`src/rtl/mem_arbiter.sv`:
```
// Purpose : shares one multi-cycle data memory between the CPU MEM stage and a
//           DMA/loader port, and steers CPU addresses >= IO_BASE to a zero-wait IO port.
// Latency : each memory access takes WAIT_STATES+1 BUSY cycles after an IDLE grant cycle.
//           IO accesses are combinational.
// Backpressure: the CPU is held with cpu_stall. The DMA holds dma_req until the
//           one-cycle dma_ack pulse.
//
// Ports   : clock/reset (synchronous, active-high); cpu_* pipeline MEM-stage request,
//           response and stall; dma_* loader request with an ack pulse; mem_* single-port
//           memory; io_* IO block.
// Build   : define ARB_FIXED_PRIO_EN to make the CPU always win simultaneous requests.
//           Leave it undefined for round-robin arbitration.

module mem_arbiter #(
    parameter int unsigned WAIT_STATES = 1,
    parameter logic [15:0] IO_BASE     = 16'hFFF0
) (
    input  logic        clock,
    input  logic        reset,
    input  logic        cpu_req,
    input  logic        cpu_we,
    input  logic [15:0] cpu_addr,
    input  logic [15:0] cpu_wdata,
    output logic [15:0] cpu_rdata,
    output logic        cpu_stall,
    input  logic        dma_req,
    input  logic        dma_we,
    input  logic [15:0] dma_addr,
    input  logic [15:0] dma_wdata,
    output logic [15:0] dma_rdata,
    output logic        dma_ack,
    output logic        mem_en,
    output logic        mem_we,
    output logic [15:0] mem_addr,
    output logic [15:0] mem_wdata,
    input  logic [15:0] mem_rdata,
    output logic        io_en,
    output logic        io_we,
    output logic [3:0]  io_addr,
    output logic [15:0] io_wdata,
    input  logic [15:0] io_rdata
);

    typedef enum logic {ST_IDLE = 1'b0, ST_BUSY = 1'b1} state_t;

    localparam logic       OWN_CPU = 1'b0;
    localparam logic       OWN_DMA = 1'b1;
    localparam logic [3:0] WS_CNT  = 4'(WAIT_STATES);

    state_t      state_q, state_d;
    logic [3:0]  cnt_q, cnt_d;
    logic        owner_q, owner_d;
    logic        last_q, last_d;
    logic        mem_en_q, mem_en_d;
    logic        mem_we_q, mem_we_d;
    logic [15:0] mem_addr_q, mem_addr_d;
    logic [15:0] mem_wdata_q, mem_wdata_d;
    logic [15:0] cpu_rdata_q, cpu_rdata_d;
    logic [15:0] dma_rdata_q, dma_rdata_d;

    logic io_hit;
    logic mreq_c;
    logic done;
    logic cpu_done;
    logic dma_done;
    logic grant_dma;

    assign io_hit = cpu_req & (cpu_addr >= IO_BASE);
    assign mreq_c = cpu_req & ~io_hit;

    // Completion is masked while reset is asserted. A reset that lands on the
    // last access cycle therefore aborts the access without an ack.
    assign done     = (state_q == ST_BUSY) & (cnt_q == 4'd0) & ~reset;
    assign cpu_done = done & (owner_q == OWN_CPU);
    assign dma_done = done & (owner_q == OWN_DMA);

    // grant_dma is only consulted when at least one requester is active.
    // If the CPU is not requesting memory, the DMA must be the one requesting.
`ifdef ARB_FIXED_PRIO_EN
    assign grant_dma = ~mreq_c;
`else
    assign grant_dma = mreq_c ? (dma_req & (last_q == OWN_CPU)) : 1'b1;
`endif

    // State register and all datapath flops.
    always_ff @(posedge clock) begin
        if (reset) begin
            state_q     <= ST_IDLE;
            cnt_q       <= 4'd0;
            owner_q     <= OWN_CPU;
            last_q      <= OWN_DMA;
            mem_en_q    <= 1'b0;
            mem_we_q    <= 1'b0;
            mem_addr_q  <= 16'h0000;
            mem_wdata_q <= 16'h0000;
            cpu_rdata_q <= 16'h0000;
            dma_rdata_q <= 16'h0000;
        end else begin
            state_q     <= state_d;
            cnt_q       <= cnt_d;
            owner_q     <= owner_d;
            last_q      <= last_d;
            mem_en_q    <= mem_en_d;
            mem_we_q    <= mem_we_d;
            mem_addr_q  <= mem_addr_d;
            mem_wdata_q <= mem_wdata_d;
            cpu_rdata_q <= cpu_rdata_d;
            dma_rdata_q <= dma_rdata_d;
        end
    end

    // Next-state logic.
    always_comb begin
        state_d = state_q;
        case (state_q)
            ST_IDLE: if (mreq_c | dma_req) state_d = ST_BUSY;
            ST_BUSY: if (cnt_q == 4'd0)    state_d = ST_IDLE;
            default:                       state_d = ST_IDLE;
        endcase
    end

    // Grant latching, wait-state countdown and completion bookkeeping.
    always_comb begin
        cnt_d       = cnt_q;
        owner_d     = owner_q;
        last_d      = last_q;
        mem_en_d    = mem_en_q;
        mem_we_d    = mem_we_q;
        mem_addr_d  = mem_addr_q;
        mem_wdata_d = mem_wdata_q;
        cpu_rdata_d = cpu_rdata_q;
        dma_rdata_d = dma_rdata_q;
        case (state_q)
            ST_IDLE: begin
                if (mreq_c | dma_req) begin
                    owner_d     = grant_dma ? OWN_DMA : OWN_CPU;
                    cnt_d       = WS_CNT;
                    mem_en_d    = 1'b1;
                    mem_we_d    = grant_dma ? dma_we    : cpu_we;
                    mem_addr_d  = grant_dma ? dma_addr  : cpu_addr;
                    mem_wdata_d = grant_dma ? dma_wdata : cpu_wdata;
                end
            end
            ST_BUSY: begin
                if (cnt_q != 4'd0) begin
                    cnt_d = cnt_q - 4'd1;
                end else begin
                    last_d   = owner_q;
                    mem_en_d = 1'b0;
                    mem_we_d = 1'b0;
                    if (owner_q == OWN_CPU) cpu_rdata_d = mem_rdata;
                    else                    dma_rdata_d = mem_rdata;
                end
            end
            default: ;
        endcase
    end

    // Outputs. Completion data is forwarded straight from the memory so the
    // requester sees it in the completion cycle rather than one cycle later.
    always_comb begin
        cpu_stall = mreq_c & ~cpu_done;
        if (io_hit & ~cpu_we) cpu_rdata = io_rdata;
        else if (cpu_done)    cpu_rdata = mem_rdata;
        else                  cpu_rdata = cpu_rdata_q;
        dma_ack   = dma_done;
        dma_rdata = dma_done ? mem_rdata : dma_rdata_q;
        io_en     = io_hit;
        io_we     = cpu_we & io_hit;
        io_addr   = cpu_addr[3:0];
        io_wdata  = cpu_wdata;
    end

    assign mem_en    = mem_en_q;
    assign mem_we    = mem_we_q;
    assign mem_addr  = mem_addr_q;
    assign mem_wdata = mem_wdata_q;

endmodule

```
`config.mk`:
```
export PLATFORM = asap7
export DESIGN_NAME = mem_arbiter
export DESIGN_NICKNAME = d
export VERILOG_FILES = /design/src/rtl/mem_arbiter.sv
export SDC_FILE = /design/constraint.sdc
export NUM_CORES = 1
export LEC_CHECK = 0
export BUFFER_PORTS_ARGS = -buffer_cell BUFx2_ASAP7_75t_R
export CAP_MARGIN = 20
export CORE_ASPECT_RATIO = 1.25
export CORE_MARGIN = 1
export CORE_UTILIZATION = 54
export CORNER = BC
export CTS_CLUSTER_DIAMETER = 5
export DETAILED_ROUTE_END_ITERATION = 10
export GPL_ROUTABILITY_DRIVEN = 0
export PLACE_DENSITY = 0.88
export RECOVER_POWER = 100
export SYNTH_ARGS = -nofsm -noshare
export SYNTH_HDL_FRONTEND = slang
export SYNTH_SLANG_ARGS = --single-unit
```
`constraint.sdc`:
```
# times in ps, capacitances in fF
create_clock -name clock -period 400 [get_ports clock]
set_input_delay 40 -clock clock [delete_from_list [all_inputs] [get_ports clock]]
set_output_delay 40 -clock clock [all_outputs]
set_load 1 [all_outputs]
```
Yosys cells after proc, flatten, opt, wreduce, memory -nomap -nowiden
Cells that the tools add are included.
W data, S select, Z words.
{"block": "totals", "register_bits": 73, "inputBits": 102}
{"block": "classes", "add_sub_neg": 1, "magnitude_cmp": 1, "n_eq_ne": 3, "mux": 19, "n_bitwise": 19, "reduce_logical": 8}
{"operator": "$mux W16", "count": 5}
{"operator": "$ge A16 B16 Y1 const B", "count": 1}
{"operator": "$and A1 B1 Y1", "count": 10}
{"operator": "$mux W1", "count": 8}
{"operator": "$mux W4", "count": 2}
{"operator": "$not A1 Y1", "count": 8}
{"operator": "$pmux W4 S2", "count": 1}
{"operator": "$reduce_and A2 Y1", "count": 4}
{"operator": "$pmux W1 S2", "count": 3}
{"operator": "$reduce_and A3 Y1", "count": 2}
{"operator": "$logic_not A4 Y1", "count": 1}
{"operator": "$ne A2 B2 Y1 const B", "count": 2}
{"operator": "$reduce_bool A4 Y1", "count": 1}
{"operator": "$sub A4 B1 Y4 const B", "count": 1}
{"operator": "$ne A2 B1 Y1 const B", "count": 1}
{"operator": "$or A1 B1 Y1", "count": 1}

Logic depth before layout (Yosys ltp)
Gate-level depths: netlist (run 1).
{"block": "depth", "ltp_word": 8, "ltp_mapped": 7, "ltp_nobuf": 5}

Worst setup path after synthesis (run 1)
OpenSTA, ideal clock, no wires.
{"block": "synth_path", "kind": "register -> output", "start": "register cnt_q[0]", "end": "output dma_rdata[10]", "t_arrival_ps": 180.3, "path_slack_ps": 179.7, "path_stages_with_launch": 7, "path_buffers": 1, "cell_sequence": "DFFHQNx1 > NAND3x1 > OR3x1 > OR3x2 > BUFx2 > OR2x2 > OA21x2"}
{"block": "synth_via", "elab_chain_len": 5}
{"item": "start: declaration", "line": "51", "source": "logic [3:0] cnt_q, cnt_d;"}
{"item": "start signal: assignment", "line": "100", "source": "cnt_q <= cnt_d;"}
{"item": "$logic_not A4 Y1", "line": "73", "source": "assign done = (state_q == ST_BUSY) & (cnt_q == 4'd0) & ~reset;"}
{"item": "$and A1 B1 Y1 (2 in a row)", "line": "73"}
{"item": "$and A1 B1 Y1", "line": "75", "source": "assign dma_done = done & (owner_q == OWN_DMA);"}
{"item": "$mux W16", "line": "167", "source": "dma_rdata = dma_done ? mem_rdata : dma_rdata_q;"}
{"item": "end: declaration", "line": "30", "source": "output logic [15:0] dma_rdata,"}
No other way between the ends.

Final worst setup path (run 1)
{"block": "layout_path", "start": "register cnt_q[0]", "end": "output dma_rdata[3]"}
The elaborated chain is that of the path after synthesis.

==> flow_summary.yaml, run 1 <==
clocking:
  clk_pin_slew_ps: 16
  tritoncts: "done"
  insertion_delay_ps: 46
  post-cts-setup-buffers: 0
  cts_htree_levels: 3
  clockBufferDepth: 2
  clockRootBuffer: "BUFx4"
  cts_buffers: 9
  cts_hold_buf: 0
  cts.sinks: 73
  ctsResizeCount: 0
hold_path:
  whs_path_depth: 2
  hold_path.class: "primary input to register"
  hold_end: "cnt_q[1]"
  hp-start: "reset"
power_and_ir_drop:
  p_leak_nw: 45.09
  power_frac_comb: 0.299
  p_int_w: 0.0005743
  seqPwrFrac: 0.430
  powerDensity_nw_per_um2: 10840
  design_power_total_w: 0.0007895
  swShare: 0.2726
  ir_drop_mv: 3.847
  p_sw_w: 0.0002152
  clkPwrFrac: 0.271
layout:
  fin_cells: 733
  final_cell_mix: "BUFx2, INVx1, DFFHQNx1, OA21x2, NAND2x1"
  nets: 746
  area.growth.synth_to_final_pct: 24.20
  final_common_cell: "BUFx2"
  antenna_cells: 0
  drive_gt1_frac: 0.5270
floorplanning:
  io_pins: 192
  rows: 42
  core_area_um2: 105.3
  fp.dieArea_um2: 154.5
  die_h_um: 13.65
  initial_core_util: 0.5565
  die_x_um: 11.32
synthesis:
  synth_nets: 595
  yosysWarnings: 1
  yosysUniqueCellTypes: 28
  syn_inst: 493
  yosys.area.top_type_share: 0.3632
  synth_area_leaders: "DFFHQNx1, OA211x2, OA21x2"
  postSynthRegisterBits: 73
  syn_area_per_cell_um2: 0.1189
  seq_area_frac_synth: 0.3632
  synthesis.area_um2: 58.61
  synth_top_area_cell: "DFFHQNx1"
flow_run:
  drv_cap: 0
worst_setup_path:
  required_ps: 360
  r2r-start: "state_q"
  r2r-end: "mem_wdata[14]"
  ff2ff_setup_slack_ps: 94
  critPathMaxFanout: 33
  r2r_cells: 5
  cp-start-kind: "register"
  critPathCaptureType: "output pin"
  worstPathArrival_ps: 319
  path_class: "register to output pin"
sta:
  min_period_ps: 359.3
  clock-skew-final_ps: 2.359
  finalWorstSetupSlack_ps: 40.72
  grt_setup_unrepaired: "false"
  finalMaxSlewViolations: 0
  max_clock_freq_mhz: 2783
  setup_viol: 0
  setup_tns_ps: 0
  worst_pin_slew_ps: 205.7
  slew_headroom: 0.3573
  final_hold_viol_count: 0
  period_share: 0.8982
  fin_hold_ws_ps: 9.036
route:
  ant_nets: 0
  vias: 4869
  wl_per_cell_um: 1.838
  post-route-drc-count: 0
  dr.first_iter.drc_count: 64
  vias_per_cell: 6.643
  wirelength_um: 1347
  dr.pass1.iters: 4
placed_design:
  dp_cells: 717
  dpl.hpwl_um: 1058
  io_buffers: 191
  pre_cts_slack_ps: 122.2
grt:
  grt_max_degree: 36
  grt_pass1_wl_um: 2126
  grt_usage: 0.1056
  grt_overflow: 0
  grt_pass1_vias: 4798
outcome:
  outcome: "finished clean"
==> power groups by stage <==
stage	Clock [W]	Combinational [W]	Sequential (W)
2_1_floorplan	0	0.000168	0.000345
3_3_place_gp	0	0.000231	0.000348
3_5_place_dp	0	0.000235	0.000349
4_1_cts	0.000215	0.000236	0.000339
5_1_grt	0.000224	0.000248	0.000341
6_report	0.000214	0.000236	0.000339
==> how the worst max path moves through the flow <==
stage                   from       endpoint  slack (ps)  depth (start not counted)
global placement    cnt_q[0]  cpu_rdata[12]         127                          6
floorplan           cnt_q[0]  dma_rdata[10]         180                          6
global route        cnt_q[0]   dma_rdata[4]          31                          6
finish              cnt_q[0]   dma_rdata[3]          41                          6
CTS                 cnt_q[0]  cpu_rdata[13]          71                          6
detailed placement  cnt_q[0]  cpu_rdata[13]         122                          6
==> critical path: stages, from the launching register on <==
cell and delay [ps]:
DFFHQNx1 52, NAND3x1 16, OR3x1 33, OR3x2 45, INVx1 72, OA21x2 32, BUFx2 14
==> Yosys cell counts <==
cell and n:
AND5x1 1, AO21x1 49, OA211x2 50, AND3x1 5
AO22x1 32, BUFx3 12, NAND3x1 1, OR3x1 3
INVx1 75, NOR2x2 2, BUFx6f 4, AO32x1 2
NAND2x1 51, OR4x1 1, OAI22x1 1, DFFHQNx1 73
OA21x2 53, OR2x2 17, INVx2 1, OR5x1 1
NOR2x1 3, OAI21x1 3, AND4x1 3, AND4x2 1
AO221x1 1, AND2x2 7, OR3x2 1, BUFx2 40
==> registers in the layout, summed over array words and instances (netlist names) <==
name,flops
cnt_q,4
mem_we,1
state_q,1
mem_en,1
mem_addr,16
last_q,1
cpu_rdata_q,16
dma_rdata_q,16
mem_wdata,16
owner_q,1
==> routing by layer <==
layer / GRT usage / up-vias / wire [um]
M1: - / 1958 / -
M2: 0.2025 / 2493 / 440
M3: 0.2021 / 339 / 600
M4: 0.08213 / 79 / 237
M5: 0.03464 / 0 / 68
M6: 0 / 0 / 0
M7: 0 / - / 0
==> per-stage QoR <==
stage,instance area [um^2],util
finish,72.80,0.6912
global route,72.80,0.6912
CTS,72.94,0.6926
detailed placement,70.95,0.6736
global placement,70.95,0.6736
floorplan,58.61,-
==> layout make-up <==
class | count | area [um^2]
multi-input cells | 288 | 29.42
inverters | 76 | 3.324
fillers | 571 | 32.53
flip-flops and latches | 73 | 21.29
clock buffers | 16 | 1.997
well taps | 84 | 2.449
repair buffers | 196 | 14.32
==> kinds of logic (layout without fill, tap and decap cells) <==
| kind of cell | Yosys count | count (layout) | share of synthesized area |
|---|---|---|---|
| AO/OA/AOI/OAI | 191 | 191 | 0.3515 |
| buffers and inverters | 132 | 288 | 0.1346 |
| flip-flops | 73 | 73 | 0.3632 |
| AND/OR/NAND/NOR | 97 | 97 | 0.1507 |
(Power assumes the default switching activity.)
==> run 2, diff against run 1 <==
Settings changed: RECOVER_POWER 100 to 50.
==> flow_summary.yaml, run 2 (same netlist as run 1, synthesis figures left out) <==
layout:
  antenna_cells: 0
  fillers: 570
  drive_gt1_frac: 0.5300
  fin_util: 0.6924
  multi_input_area_um2: 29.44
  area.growth.synth_to_final_pct: 24.43
  fin_cells: 733
  final_cell_mix: "BUFx2, INVx1, DFFHQNx1, OA21x2, NAND2x1"
  final_common_cell: "BUFx2"
  seqCellArea_um2: 21.29
  nets: 746
sta:
  max_clock_freq_mhz: 3030
  grt_setup_unrepaired: "false"
  setup_tns_ps: 0
  finalMaxSlewViolations: 0
  min_period_ps: 330.1
  clock-skew-final_ps: 2.354
  setup_viol: 0
  final_hold_viol_count: 0
  fin_hold_ws_ps: 9.023
  worst_pin_slew_ps: 210.0
  period_share: 0.8252
  slew_headroom: 0.3439
worst_setup_path:
  critPathCaptureType: "output pin"
  critPathMaxFanout: 19
  worstPathArrival_ps: 290
  required_ps: 360
  cp-start-kind: "register"
  path_class: "register to output pin"
outcome:
  outcome: "finished clean"
power_and_ir_drop:
  p_leak_nw: 45.29
  powerDensity_nw_per_um2: 10830
  ir_drop_mv: 3.927
placed_design:
  io_buffers: 191
  dpl.hpwl_um: 1058
  dp_cells: 717
floorplanning:
  die_x_um: 11.32
  io_pins: 192
  initial_core_util: 0.5565
  fp.dieArea_um2: 154.5
  rows: 42
  die_h_um: 13.65
  core_area_um2: 105.3
route:
  post-route-drc-count: 0
  vias: 4886
  ant_nets: 0
  vias_per_cell: 6.666
  wl_per_cell_um: 1.839
  wirelength_um: 1348
  dr.first_iter.drc_count: 71
  dr.pass1.iters: 4
flow_run:
  drv_cap: 0
grt:
  grt_pass1_wl_um: 2126
  grt_max_degree: 36
  grt_overflow: 0
  grt_pass1_vias: 4798
  grt_usage: 0.1056
clocking:
  cts_hold_buf: 0
  clk_pin_slew_ps: 16
  insertion_delay_ps: 46
  cts_htree_levels: 3
  clockRootBuffer: "BUFx4"
  ctsResizeCount: 0
  cts.sinks: 73
  cts_buffers: 9
  post-cts-setup-buffers: 0
  clockBufferDepth: 2
  tritoncts: "done"
hold_path:
  hold_path.class: "primary input to register"
run 2: cell count changes in the layout (fill, tap and decap cells not counted):
cell	before	now
BUFx2	196	193
BUFx3	2	4
BUFx6f	0	1
INVx2	0	1
AND4x1	4	3
INVx1	76	75
AND4x2	0	1
run 2: critical path, stage by stage (launching register included):
cell      delay [ps]
DFFHQNx1          52
NAND3x1           16
OR5x1             70
BUFx3             41
OA211x2           30
AO21x1            16
BUFx2             14
run 2: worst paths after layout:
check,from,to,slack [ps],cells past startpoint
worst max-delay path,cnt_q[0],cpu_rdata[14],70,6
worst min-delay path,reset,cnt_q[1],9,2
worst min register to register,last_q,last_q,37,1
worst max register to register,state_q,mem_addr[0],129,5
run 2: per-layer routing:
layer | global-route usage | wire [um] | vias up
M3 | 0.2021 | 599 | 357
M7 | 0 | 0 | -
M5 | 0.03464 | 68 | 0
M1 | - | - | 1958
M4 | 0.08213 | 241 | 79
M6 | 0 | 0 | 0
M2 | 0.2025 | 438 | 2492
run 2: final cells by class:
cell class / instances / share of cell area
inverters: 76 / 0.04578
clock buffers: 16 / 0.02739
multi-input cells: 288 / 0.4036
repair buffers: 196 / 0.1977
flip-flops and latches: 73 / 0.2919
well taps: 84 / 0.03359
run 2: power breakdown:
group,switching (W),internal [W]
Clock,0.0000918,0.000122
Combinational,0.000102,0.000135
Sequential,0.0000219,0.000317
Total,0.000215,0.000574
run 2: through the flow:
stage	power [W]	instance area (um^2)	setup slack [ps]
2_1_floorplan	0.0005134	58.61	179.7
3_3_place_gp	0.0005796	70.95	126.7
3_5_place_dp	0.0005833	70.95	122.2
4_1_cts	0.0007905	72.94	71.26
5_1_grt	0.0008130	72.93	61.41
6_report	0.0007896	72.93	69.92
==> run 3, diff against run 2 <==
Settings changed: CORE_UTILIZATION 54 to 50, PLACE_DENSITY 0.88 to 0.82.
Clock period 400 ps to 340 ps, I/O delays scaled along.
==> flow_summary.yaml, run 3 (same netlist as run 1, synthesis figures left out) <==
outcome:
  outcome: "finished clean"
layout:
  final_cell_mix: "BUFx2, INVx1, DFFHQNx1, OA21x2, NAND2x1"
  drive_gt1_frac: 0.5336
  antenna_cells: 0
  area.growth.synth_to_final_pct: 26.32
  nets: 751
  fillers: 618
  final_common_cell: "BUFx2"
  fin_cells: 742
route:
  vias_per_cell: 6.496
  dr.first_iter.drc_count: 75
  wl_per_cell_um: 1.826
  wirelength_um: 1355
  dr.pass1.iters: 3
  dr_wl_m3_um: 597
  route.m4.wl_um: 218
  post-route-drc-count: 0
  drt-m2-wl_um: 474
  vias: 4820
  ant_nets: 0
sta:
  finalWorstSetupSlack_ps: 18.22
  final_hold_viol_count: 0
  period_share: 0.9464
  slew_headroom: 0.4082
  grt_setup_unrepaired: "false"
  max_clock_freq_mhz: 3108
  setup_viol: 0
  worst_pin_slew_ps: 189.4
  clock-skew-final_ps: 2.413
  finalMaxSlewViolations: 0
  setup_tns_ps: 0
  min_period_ps: 321.8
worst_setup_path:
  required_ps: 306
  r2r-end: "mem_wdata[14]"
  cp-endpoint: "dma_rdata[4]"
  r2r-start: "last_q"
  r2r_cells: 5
  critPathLaunch: "cnt_q[0]"
  critPathMaxFanout: 33
  ff2ff_setup_slack_ps: 65
  cp-start-kind: "register"
  critPathCaptureType: "output pin"
  worstPathArrival_ps: 288
  path_class: "register to output pin"
clocking:
  cts.sinks: 73
  cts_buffers: 9
  ctsResizeCount: 0
  clk_pin_slew_ps: 20
  clockBufferDepth: 2
  post-cts-setup-buffers: 0
  insertion_delay_ps: 47
  cts_hold_buf: 1
  clockRootBuffer: "BUFx4"
  tritoncts: "done"
  cts_htree_levels: 3
placed_design:
  pre_cts_slack_ps: 57.23
  io_buffers: 191
  dpl.hpwl_um: 1037
  dp_cells: 720
power_and_ir_drop:
  ir_drop_mv: 3.854
  design_power_total_w: 0.0009979
  p_leak_nw: 46.24
  powerDensity_nw_per_um2: 13480
floorplanning:
  io_pins: 192
  rows: 44
  fp.dieArea_um2: 164.8
  die_x_um: 11.68
  initial_core_util: 0.5133
  core_area_um2: 114.2
  die_h_um: 14.10
grt:
  grt_max_degree: 66
  grt_pass1_vias: 4750
  grt_overflow: 0
  grt_usage: 0.09854
  grt_pass1_wl_um: 2114
hold_path:
  hold_path.class: "primary input to register"
flow_run:
  drv_cap: 0
run 3: critical path, cell delays in order (launching register included):
cell      delay [ps]
DFFHQNx1          54
NAND3x1           17
OR3x1             32
OR3x2             46
INVx2             44
OA21x2            27
BUFx2             13
run 3: final cells by class:
| class | instances | area (um^2) | share of cell area |
|---|---|---|---|
| flip-flops and latches | 73 | 21.29 | 0.2875 |
| well taps | 88 | 2.566 | 0.03466 |
| inverters | 76 | 3.339 | 0.04510 |
| multi-input cells | 288 | 29.44 | 0.3976 |
| clock inverters | 4 | 0.4082 | 0.005514 |
| repair buffers | 201 | 14.77 | 0.1995 |
| clock buffers | 12 | 2.231 | 0.03013 |
run 3: layer usage:
metal  up-vias  share of wire  GRT usage
M4          70           0.16    0.07038
M1        1968              -          -
M5           0          0.049    0.03724
M2        2448           0.35     0.1962
M7           -              0          0
M3         334           0.44     0.1820
M6           0              0          0
run 3: per-stage QoR:
step	instance area [um^2]	utilization	hold WS [ps]
detailed placement	70.98	0.6216	36.48
CTS	73.69	0.6453	0.5571
global placement	70.98	0.6216	36.29
finish	74.04	0.6484	1.727
floorplan	58.61	-	29.55
global route	74.04	0.6484	0.00002776
run 3: worst min path at each step:
| stage | start | end | slack (ps) | cells past startpoint |
|---|---|---|---|---|
| final | mem_rdata[0] | dma_rdata_q[0] | 2 | 2 |
| after global routing | mem_rdata[0] | dma_rdata_q[0] | 0.00003 | 2 |
| after CTS | mem_rdata[15] | dma_rdata_q[15] | 0.6 | 2 |
| after detailed placement | last_q | last_q | 36 | 1 |
| after global placement | last_q | last_q | 36 | 1 |
| after floorplan | reset | cnt_q[1] | 30 | 1 |
run 3: power breakdown:
group | leakage (nW) | internal, W | switching (W) | total (W)
registers | 11.8 | 0.000372 | 0.0000257 | 0.000398
logic | 32.0 | 0.000158 | 0.000119 | 0.000277
clock network | 2.38 | 0.000189 | 0.000133 | 0.000323
